--- src/rtl/ntt_pkg.sv ---
// ntt_pkg
//   Shared definitions for the coefficient reorder path: default coefficient
//   width, frame length and index width, the controller state encoding, and
//   the bit-reversed index function.
package ntt_pkg;

    localparam int NTT_W     = 9;
    localparam int NTT_D     = 8;
    localparam int NTT_LOG_D = 3;

    typedef enum logic {
        ST_LOAD  = 1'b0,
        ST_DRAIN = 1'b1
    } state_e;

    // Reverses the low nbits of idx; upper bits of the result are zero.
    function automatic int unsigned bitrev(input int unsigned idx, input int unsigned nbits);
        int unsigned res;
        res = 0;
        for (int unsigned i = 0; i < nbits; i++) begin
            res = (res << 1) | ((idx >> i) & 32'd1);
        end
        return res;
    endfunction

endpackage

--- src/rtl/coef_regfile.sv ---
// coef_regfile
//   D x W coefficient storage with one synchronous write port and one
//   combinational read port. Contents are not reset.
//   i_clk   : clock
//   i_we    : write enable
//   i_waddr : write slot
//   i_wdata : write coefficient
//   i_raddr : read slot
//   o_rdata : coefficient at i_raddr
module coef_regfile
    import ntt_pkg::*;
#(
    parameter int W     = NTT_W,
    parameter int D     = NTT_D,
    parameter int LOG_D = NTT_LOG_D
) (
    input  logic             i_clk,
    input  logic             i_we,
    input  logic [LOG_D-1:0] i_waddr,
    input  logic [W-1:0]     i_wdata,
    input  logic [LOG_D-1:0] i_raddr,
    output logic [W-1:0]     o_rdata
);

    logic [W-1:0] r_mem [D];

    always_ff @(posedge i_clk) begin
        if (i_we) begin
            r_mem[i_waddr] <= i_wdata;
        end
    end

    assign o_rdata = r_mem[i_raddr];

endmodule

--- src/rtl/bitrev_reorder_ctrl.sv ---
// bitrev_reorder_ctrl
//   Collects a frame of D coefficients in natural order, then replays it in
//   bit-reversed index order. Loading and draining alternate strictly.
//   clk        : clock, rising edge
//   rst        : synchronous active-high reset (discards any partial frame)
//   in_valid   : input coefficient present
//   in_ready   : high while loading
//   in_data    : input coefficient, natural order
//   out_valid  : high while draining
//   out_ready  : downstream accepts output
//   out_data   : output coefficient, bit-reversed order
//   out_last   : final coefficient of the frame
//   busy       : high unless idle in LOAD with nothing collected
//   frame_done : one-cycle pulse after the final output transfer
module bitrev_reorder_ctrl
    import ntt_pkg::*;
#(
    parameter int W     = NTT_W,
    parameter int D     = NTT_D,
    parameter int LOG_D = NTT_LOG_D
) (
    input  logic         clk,
    input  logic         rst,
    input  logic         in_valid,
    output logic         in_ready,
    input  logic [W-1:0] in_data,
    output logic         out_valid,
    input  logic         out_ready,
    output logic [W-1:0] out_data,
    output logic         out_last,
    output logic         busy,
    output logic         frame_done
);

    localparam logic [LOG_D-1:0] LAST_IDX = LOG_D'(D - 1);

    state_e           r_state;
    state_e           w_state_nxt;
    logic [LOG_D-1:0] r_wr_cnt;
    logic [LOG_D-1:0] r_rd_cnt;
    logic [LOG_D-1:0] w_rd_addr;
    logic             r_frame_done;
    logic             w_in_xfer;
    logic             w_out_xfer;
    logic             w_wr_last;
    logic             w_rd_last;

    assign w_in_xfer  = in_valid && in_ready;
    assign w_out_xfer = out_valid && out_ready;
    assign w_wr_last  = (r_wr_cnt == LAST_IDX);
    assign w_rd_last  = (r_rd_cnt == LAST_IDX);
    assign w_rd_addr  = LOG_D'(bitrev(32'(r_rd_cnt), LOG_D));

    // State register and counters
    always_ff @(posedge clk) begin
        if (rst) begin
            r_state      <= ST_LOAD;
            r_wr_cnt     <= '0;
            r_rd_cnt     <= '0;
            r_frame_done <= 1'b0;
        end else begin
            r_state      <= w_state_nxt;
            r_frame_done <= w_out_xfer && w_rd_last;
            if (w_in_xfer) begin
                r_wr_cnt <= w_wr_last ? '0 : r_wr_cnt + 1'b1;
            end
            if (w_out_xfer) begin
                r_rd_cnt <= w_rd_last ? '0 : r_rd_cnt + 1'b1;
            end
        end
    end

    // Next-state logic
    always_comb begin
        w_state_nxt = r_state;
        case (r_state)
            ST_LOAD:  if (w_in_xfer && w_wr_last)  w_state_nxt = ST_DRAIN;
            ST_DRAIN: if (w_out_xfer && w_rd_last) w_state_nxt = ST_LOAD;
            default:  w_state_nxt = ST_LOAD;
        endcase
    end

    // Outputs depend only on state and counters, so data and last stay
    // stable across output stalls.
    always_comb begin
        in_ready  = (r_state == ST_LOAD);
        out_valid = (r_state == ST_DRAIN);
        out_last  = (r_state == ST_DRAIN) && w_rd_last;
        busy      = !((r_state == ST_LOAD) && (r_wr_cnt == '0));
    end

    assign frame_done = r_frame_done;

    // Writes only happen on input transfers, which cannot occur in DRAIN.
    coef_regfile #(
        .W     (W),
        .D     (D),
        .LOG_D (LOG_D)
    ) u_regfile (
        .i_clk   (clk),
        .i_we    (w_in_xfer),
        .i_waddr (r_wr_cnt),
        .i_wdata (in_data),
        .i_raddr (w_rd_addr),
        .o_rdata (out_data)
    );

endmodule

--- config.mk ---
export PLATFORM = ihp-sg13g2
export DESIGN_NAME = bitrev_reorder_ctrl
export DESIGN_NICKNAME = d
export VERILOG_FILES = /design/src/rtl/ntt_pkg.sv /design/src/rtl/coef_regfile.sv /design/src/rtl/bitrev_reorder_ctrl.sv
export SDC_FILE = /design/constraint.sdc
export NUM_CORES = 1
export LEC_CHECK = 0
export BUFFER_PORTS_ARGS = -buffer_cell sg13g2_buf_4
export CAP_MARGIN = 10
export CORE_MARGIN = 30
export CORE_UTILIZATION = 45
export DETAILED_ROUTE_END_ITERATION = 6
export REMOVE_ABC_BUFFERS = 1
export SYNTH_ARGS = -nofsm -noshare
export SYNTH_HDL_FRONTEND = slang
export SYNTH_HIERARCHICAL = 1
export SYNTH_SLANG_ARGS = --single-unit
--- constraint.sdc ---
create_clock -name clk -period 2.4 [get_ports clk]
set_input_delay 0.36 -clock clk [delete_from_list [all_inputs] [get_ports clk]]
set_output_delay 0.36 -clock clk [all_outputs]
set_load 0.01 [all_outputs]
==> impl_results.md, run 1 <==
* Number of CTS-inserted buffers at 17
* Sequential-to-total area share from yosys stat at 0.582
* Final setup fails at 0
* Final core utilization at 0.538
* Final Instance Area at between 7000 and 8000 um2
* Crit. End Element: output pin
* Port Buffers at 26
* Metal2 wire length at ~5.4 mm
* CTS H-tree depth at 4
* Clock sink count at 80
* Critical Path Start Type: register
* Setup CP Type: reg -> out
* Fin crit share at 0.764
* Leak pwr at around 470 nW
* Metal4 routed WL at 11 um
* Post-synthesis cell type count at 25
* Worst Hold Path Cells at 2
* Clock Pin Slew Worst Setup and Hold Paths at about 0.030 ns
* Share of post-route cells with drive strength above 1 at 0.137
* Most common cell after layout, fill and taps aside: mux2_1
* Die width at between 150 and 200 um
* Reg2reg path depth at 5
* Post-cts sizing count at 0
* Vias in the first global route at between 2k and 2.5k
* Net count reported at finish at roughly 370
* Clock latency on the worst-skew pair at roughly 0.34 ns
* Die height at approximately 180 um
* Maximum net fanout on the critical path at 8
* Area after DPL at 7540 um2
* Crit path required time at 2.04 ns
* Final Hold Viols at 0
* VDD IR-drop max at 4.73 mV
* Drt first pass iters at 4
* First-pass GRT wire length at about 16 mm
* Syn avg cell area at roughly 29 um2
* Setup TNS at 0 ns
* Total power at around 3.4 mW
* R2R setup slack at 1.00 ns
* Slew headroom at 0.851
* Unrepaired setup endpoints after global routing: no
* Hold_sp: rst
* Non-filler cells, final at between 300 and 400
* Antenna Nets Post-Route at 0
* Hpwl dp at between 7 and 8 mm
* Max Freq at roughly 550 MHz
* GR Overflow Total at 0
* Final Hold Slack at approximately 0.18 ns
* Longest Clk Path Bufs at 2
* Synthesized area at ~6700 um2
* Core area at between 10000 and 15000 um2
* Vias at approximately 2.0k
* Post-CTS Setup Bufs at 0
* Status: finished with violations
* Sequential share of power at 0.653
* Hold buffers post-CTS at 0
* Final Skew at around 0.0033 ns
* Flops & latches, synth at 80
* Initial Util at 0.456
* CTS tree: built
* Area delta synth->final at 17.8%
* Cell Rows at 32
* Reg2Reg Launch Point: out_valid$_SDFF_PP0_
* Wire length per cell at 28.7 um
* Gr usage total at 0.0440
* Antenna violations before repair at 0
* Drt total wl at approximately 10 mm
* Sw Pwr at about 0.53 mW
* DR WL Metal3 at 4.87 mm
* Clock group share of total power at 0.243
* Switching Share at 0.154
* R2r endpoint: u_regfile/r_mem[4][1]$_DFFE_PP_
* Logic pwr share at 0.104
* Max-fanout violation count at 1
* DRC viols at 0
* Worst Hold Class: in -> reg
* Slew @ Worst Pin at about 0.37 ns
* Warnings from Yosys at 4
* CP arrival at approximately 1.5 ns
* Final Max Slew Viols at 0
* Dpl cells at ~340
* Failing checks: fanout limit
* DR iter-0 viols at 70
* Vias per inst at 5.55
* Die area at about 33000 um2
* Commonest non-fill, non-tap cells in the layout: 81 x mux2_1, 80 x dfrbpq_1, 80 x tiehi
* Tap cells at 0
* Minimum clock period at 1.83 ns
* Largest net degree at the start of global routing at 17
* Power Density at 431 nW/um2
* Antenna cells at 0
* CTS Root Cell: buf_4
* WHS Endpoint: r_wr_cnt[2]$_SDFFE_PP0P_
* GPL Wtd Cong at roughly 0.48
* Internal at 2.89 mW
* I/O Pins at 27
* Syn Inst Count at 236
* Pre-CTS setup slack at 0.669 ns
* MaxCap Viol Count at 0
* Worst setup margin at approximately 0.57 ns
-- cell usage after synthesis --
master    count  area, um2
nand2_2       1       10.9
o21ai_1       2       18.1
xnor2_1       2       29.0
mux2_1       81       1470
nand2b_2      1       14.5
buf_4        10        145
dfrbpq_1     80       3920
or3_1         1       12.7
nand3_1       2       18.1
nand4_1       2       21.8
xor2_1        3       43.5
a21oi_1       2       18.1
nand2_1       2       14.5
nor2b_1       1       9.07
nand2b_1      4       36.3
nand3b_1      1       12.7
nor2_1       12       87.1
or2_1         1       9.07
nor3_1        1       9.07
mux4_1       18        686
buf_1         1       7.26
buf_16        2       90.7
tiehi         2       14.5
inv_1         3       16.3
or4_2         1       16.3
-- power groups by stage --
stage                     clock network [mW]  registers [mW]  logic (mW)
after floorplan                            0            2.21       0.264
after global placement                     0            2.25       0.353
after detailed placement                   0            2.25       0.357
after CTS                              0.854            2.23       0.360
after global routing                   0.901            2.25       0.389
final                                  0.832            2.23       0.355
-- worst max path at each step --
stage	from	to	slack (ns)	cells past startpoint
2_1_floorplan	r_rd_cnt[0]$_SDFFE_PP0P_	out_data[0]	0.84	2
3_3_place_gp	in_valid	u_regfile/r_mem[6][1]$_DFFE_PP_	0.69	6
3_5_place_dp	in_valid	u_regfile/r_mem[6][1]$_DFFE_PP_	0.67	6
4_1_cts	r_rd_cnt[0]$_SDFFE_PP0P_	out_data[3]	0.54	4
5_1_grt	r_rd_cnt[0]$_SDFFE_PP0P_	out_data[3]	0.48	4
6_report	r_rd_cnt[0]$_SDFFE_PP0P_	out_data[3]	0.57	4
-- critical path, cell delays in order (launching register included) --
cell and delay (ns):
dfrbpq_1 0.32, buf_2 0.28, mux4_1 0.30, mux2_1 0.14, buf_4 0.09
-- layout make-up --
cell class              count  area, um2
fillers                   774       6820
flip-flops and latches     80       3920
multi-input cells         138       2540
tie cells                  80        581
repair buffers             40        484
clock buffers              17        392
inverters                   3       16.3
-- sequential cells by signal (all words and copies together) (netlist names) --
| name | cells |
|---|---|
| out_valid | 1 |
| r_rd_cnt | 3 |
| frame_done | 1 |
| u_regfile/r_mem | 72 |
| r_wr_cnt | 3 |
-- kinds of logic after synthesis --
logic type | after synthesis | share of synthesized area
AOI/OAI and AO/OA | 4 | 0.00539
xor gates and xnor gates | 5 | 0.0108
buffers and inverters | 16 | 0.0386
DFF | 80 | 0.582
muxes | 99 | 0.320
other | 2 | 0.00216
and+or+nand+nor | 30 | 0.0404
-- metal layers --
layer   vias to the layer above  global-route usage  share of wire
Metal1                     1111                   -              -
Metal2                      871               0.104           0.52
Metal3                        4              0.0749           0.47
Metal4                        0                   0         0.0011
Metal5                        -                   0              0
No activity file was read; power rests on OpenSTA's default activity.
==> run 2, diff against run 1 <==
==> constraint.sdc (replaced) <==
create_clock -name clk -period 1.9 [get_ports clk]
set_input_delay 0.285 -clock clk [delete_from_list [all_inputs] [get_ports clk]]
set_output_delay 0.285 -clock clk [all_outputs]
set_load 0.01 [all_outputs]
==> impl_results.md, run 2 (synthesis gave the netlist of run 1 again) <==
* DR iter-0 viols at 62
* Wire length per cell at ~28 um
* Area of the multi-input gates at around 2500 um2
* Setup TNS at 0 ns
* Post-cts sizing count at 0
* Final Skew at between 0.003 and 0.004 ns
* Final setup fails at 0
* Total power at between 4 and 5 mW
* CTS H-tree depth at 4
* Number of CTS-inserted buffers at 17
* Max reg flops at 72
* Setup CP Type: reg -> out
* CTS tree: built
* DRC viols at 0
* Worst Hold Path Cells at 2
* Initial Util at 0.456
* Biggest register: u_regfile/r_mem
* Longest Clk Path Bufs at 2
* Minimum clock period at between 1.5 and 2 ns
* Critical Path Start Type: register
* Die height at between 150 and 200 um
* Max Freq at roughly 600 MHz
* Area occupied by registers at 3920 um2
* Commonest non-fill, non-tap cells in the layout: 81 x mux2_1, 80 x dfrbpq_1, 80 x tiehi
* CP arrival at around 1.4 ns
* Crit. End Element: output pin
* Antenna cells at 0
* Post-CTS Setup Bufs at 0
* Cell Rows at 32
* Hold_sp: rst
* Hpwl dp at 7.70 mm
* VDD IR-drop max at ~5.3 mV
* Reg2Reg Launch Point: out_valid$_SDFF_PP0_
* Unrepaired setup endpoints after global routing: no
* Die area at ~33000 um2
* Failing checks: fanout limit
* Final Hold Viols at 0
* Reg2reg path depth at 5
* Share of post-route cells with drive strength above 1 at 0.135
* GR Overflow Total at 0
* I/O Pins at 27
* Drt total wl at roughly 10 mm
* Clock sink count at 80
* Final Max Slew Viols at 0
* Largest net degree at the start of global routing at 17
* Net count reported at finish at roughly 380
* First-pass GRT wire length at roughly 16 mm
* Top Registers: u_regfile/r_mem (72), r_rd_cnt (3), r_wr_cnt (3)
* # fillers at roughly 800
* WHS Endpoint: r_wr_cnt[2]$_SDFFE_PP0P_
* Die width at approximately 180 um
* Status: finished with violations
* Antenna Nets Post-Route at 0
* Vias at 2017
* Slew @ Worst Pin at about 0.28 ns
* Port Buffers at 26
* Clock Pin Slew Worst Setup and Hold Paths at around 0.030 ns
* Final Hold Slack at 0.112 ns
* Hold buffers post-CTS at 0
* Slew headroom at 0.887
* Crit path required time at between 1.5 and 2 ns
* MaxCap Viol Count at 0
* Maximum net fanout on the critical path at 8
* Worst Hold Class: in -> reg
* Area delta synth->final at 18.6%
* Core area at roughly 15000 um2
* R2R setup slack at a little under 0.7 ns
* Antenna violations before repair at 0
* Tap cells at 0
* GPL Wtd Cong at 0.475
* Power Density at between 500 and 600 nW/um2
* Vias per inst at ~5.5
* Leak pwr at between 400 and 500 nW
* Vias in the first global route at around 2.3k
* R2r endpoint: u_regfile/r_mem[0][7]$_DFFE_PP_
* Clock latency on the worst-skew pair at between 0.3 and 0.4 ns
* CTS Root Cell: buf_4
* Fin crit share at 0.874
* Max-fanout violation count at 1
* Drt first pass iters at 4
* Most common cell after layout, fill and taps aside: mux2_1
* Gr usage total at 0.0442
[run 2: worst max-delay path by stage]
| stage | startpoint | endpoint | slack (ns) | depth (start not counted) |
|---|---|---|---|---|
| after detailed placement | in_valid | u_regfile/r_mem[0][7]$_DFFE_PP_ | 0.45 | 6 |
| after global routing | r_rd_cnt[0]$_SDFFE_PP0P_ | out_last | 0.14 | 5 |
| final | r_rd_cnt[0]$_SDFFE_PP0P_ | out_last | 0.24 | 5 |
| after CTS | r_rd_cnt[0]$_SDFFE_PP0P_ | out_data[3] | 0.22 | 4 |
| after floorplan | r_rd_cnt[0]$_SDFFE_PP0P_ | out_data[0] | 0.42 | 2 |
| after global placement | in_valid | u_regfile/r_mem[0][1]$_DFFE_PP_ | 0.44 | 6 |
[run 2: area by class of cell]
type | instances | share of cell area
multi-input combinational | 138 | 0.318
tie | 80 | 0.0727
clock buffer | 17 | 0.0491
inverter | 3 | 0.00205
sequential | 80 | 0.491
timing repair buffer | 46 | 0.0675
[run 2: critical path, cell delays in order (launching register included)]
cell and delay, ns:
dfrbpq_1 0.31, buf_4 0.23, buf_1 0.14, nand3_1 0.15
nor2_1 0.10, buf_4 0.12
[run 2: routing by layer]
metal	vias up	routed length, um	global-route usage	share of wire
Metal1	1125	-	-	-
Metal2	884	5550	0.104	0.55
Metal3	8	4600	0.0754	0.45
Metal4	0	14	0	0.0014
Metal5	-	0	0	0
[run 2: power breakdown]
group / total (mW) / switching [mW] / internal, mW
registers: 2.81 / 0.110 / 2.70
logic: 0.451 / 0.137 / 0.314
clock network: 1.05 / 0.411 / 0.633
[run 2: stage by stage]
stage / utilization / cells / area [um2] / worst slack, ns
floorplan: - / 301 / 7050 / 0.416
global placement: 0.515 / 347 / 7590 / 0.445
detailed placement: 0.515 / 347 / 7590 / 0.451
CTS: 0.541 / 364 / 7980 / 0.221
global route: 0.541 / 364 / 7980 / 0.136
finish: 0.541 / 364 / 7980 / 0.239
==> run 3, diff against run 2 <==
--- a/config.mk
+++ b/config.mk
@@ -11,7 +11,7 @@
 export CORE_UTILIZATION = 45
 export DETAILED_ROUTE_END_ITERATION = 6
 export REMOVE_ABC_BUFFERS = 1
+export SLEW_MARGIN = 20
 export SYNTH_ARGS = -nofsm -noshare
 export SYNTH_HDL_FRONTEND = slang
-export SYNTH_HIERARCHICAL = 1
 export SYNTH_SLANG_ARGS = --single-unit
==> impl_results.md, run 3 <==
* Status: finished with violations
* Failing checks: fanout limit
* Final Max Slew Viols at 0
* Port Buffers at 26
* Most frequent cells after synthesis: 80 x dfrbpq_1, 72 x mux2_1, 18 x mux4_1, 9 x mux2_2, 9 x nor2_1
* Setup CP Type: reg -> out
* Antenna cells at 0
* Area delta synth->final at 19.3%
* Net count reported at finish at 379
* Top cells by area, synth: dfrbpq_1 58%, mux2_1 19%, mux4_1 10%
* Unrepaired setup endpoints after global routing: no
* Tap cells at 0
* Setup TNS at 0 ns
* Critical Path Start Type: register
* Clock latency on the worst-skew pair at about 0.33 ns
* Vias per inst at 5.55
* Antenna violations before repair at 0
* Post-synthesis cell type count at 26
* Wire length per cell at approximately 28 um
* Hold buffers post-CTS at 0
* Slew @ Worst Pin at ~0.39 ns
* GR Overflow Total at 0
* Cell taking the most area after synthesis: dfrbpq_1
* Metal4 Track Usage GR at 0
* Crit. End Element: output pin
* Die height at 182 um
* Post-CTS Setup Bufs at 0
* Worst setup margin at 0.128 ns
* Max reg flops at between 70 and 80
* VDD IR-drop max at 7.13 mV
* Sequential-to-total area share from yosys stat at 0.583
* Power Density at roughly 540 nW/um2
* Max-fanout violation count at 1
* Slew headroom at 0.846
* Core area at 14700 um2
* Warnings from Yosys at 1
* CTS tree: built
* Flops & latches, synth at 80
* Clock Pin Slew Worst Setup and Hold Paths at 0.03 ns
* Syn avg cell area at roughly 28 um2
* Top Registers: u_regfile.r_mem (72), r_rd_cnt (3), r_wr_cnt (3)
* DR iter-0 viols at 66
* Gr usage total at 0.0437
* Final setup fails at 0
* Maximum net fanout on the critical path at 8
* Share of the synthesized area in the top cell type at 0.583
* Syn Inst Count at 237
* Commonest non-fill, non-tap cells in the layout: 80 x dfrbpq_1, 80 x tiehi, 72 x mux2_1
* Minimum clock period at around 1.8 ns
* Biggest register: u_regfile.r_mem
* Longest Clk Path Bufs at 2
* Share of post-route cells with drive strength above 1 at 0.168
* CP arrival at between 1 and 1.5 ns
* GR Util Metal3 at 0.0745
* Clock sink count at 80
* Dominant synthesized flop cell: dfrbpq_1
* Cell Rows at 32
* Vias at a little over 2k
* DRC viols at 0
* Number of CTS-inserted buffers at 17
* CTS Root Cell: buf_4
* Worst Hold Class: in -> reg
* Synthesized area at a little under 7000 um2
* Largest net degree at the start of global routing at 17
* Pre-CTS setup slack at around 0.45 ns
* MaxCap Viol Count at 0
* Fin crit share at 0.933
* First-pass GRT wire length at 15.8 mm
* Most numerous cell in the Yosys netlist: dfrbpq_1
* GPL Wtd Cong at a little under 0.5
* Antenna Nets Post-Route at 0
* Die area at ~33000 um2
* Grt peak-use layer: Metal2
* I/O Pins at 27
* Final Hold Viols at 0
* Max Freq at roughly 560 MHz
* Hpwl dp at between 7 and 8 mm
* Post-cts sizing count at 0
* Crit path required time at 1.62 ns
* Die width at 182 um
* Final Skew at 0.00201 ns
* Drt total wl at slightly above 10 mm
* Drt first pass iters at 4
* Leak pwr at 469 nW
* Initial Util at 0.456
* Vias in the first global route at approximately 2.3k
* GR Util Metal2 at 0.103
* CTS H-tree depth at 4
-- run 3: cells by family (layout without fill, tap and decap cells) --
family / count (synthesis) / count (layout) / share of synthesized area
AOI/OAI and AO/OA: 4 / 4 / 0.00540
DFF: 80 / 80 / 0.583
and+or+nand+nor: 30 / 30 / 0.0429
muxes: 99 / 99 / 0.323
xor gates and xnor gates: 5 / 5 / 0.0108
other: 1 / 80 / 0.00108
buffers and inverters: 18 / 66 / 0.0340
-- run 3: worst paths after layout --
check | start | end | slack, ns | depth (start not counted)
worst min register to register | u_regfile.r_mem[3][4]$_DFFE_PP_ | u_regfile.r_mem[3][4]$_DFFE_PP_ | 0.32 | 1
worst min-delay path | rst | out_valid$_SDFF_PP0_ | 0.11 | 2
worst max register to register | r_wr_cnt[1]$_SDFFE_PP0P_ | u_regfile.r_mem[2][6]$_DFFE_PP_ | 0.60 | 4
worst max-delay path | r_rd_cnt[0]$_SDFFE_PP0P_ | out_data[0] | 0.13 | 4
-- run 3: critical path, stage by stage (launching register included) --
cell and delay [ns]:
dfrbpq_1 0.43, buf_2 0.26, mux4_1 0.26, mux2_1 0.12, buf_4 0.08
-- run 3: layout make-up --
type                       instances  area [um2]
clock buffer                      17         392
fill                             773        6730
inverter                           3        16.3
multi-input combinational        138        2570
sequential                        80        3920
tie                               80         581
timing repair buffer              46         544
-- run 3: per-layer routing --
metal	vias up	wire length, um
Metal5	-	0
Metal1	1131	-
Metal4	0	58
Metal3	13	4820
Metal2	875	5430
-- run 3: where the power goes --
part	total [mW]	switching, mW	internal [mW]
logic	0.452	0.137	0.315
registers	2.81	0.111	2.70
clock network	1.05	0.413	0.634
total	4.31	0.661	3.65
-- run 3: metrics by stage --
step | instances | util | total power [mW] | hold slack, ns | area (um2)
after global routing | 364 | 0.544 | 4.47 | 0.0844 | 8020
after floorplan | 301 | - | 3.13 | 0.299 | 7090
after CTS | 364 | 0.544 | 4.35 | 0.0970 | 8020
after global placement | 347 | 0.517 | 3.28 | 0.308 | 7630
after detailed placement | 347 | 0.517 | 3.30 | 0.311 | 7630
final | 364 | 0.544 | 4.31 | 0.112 | 8020
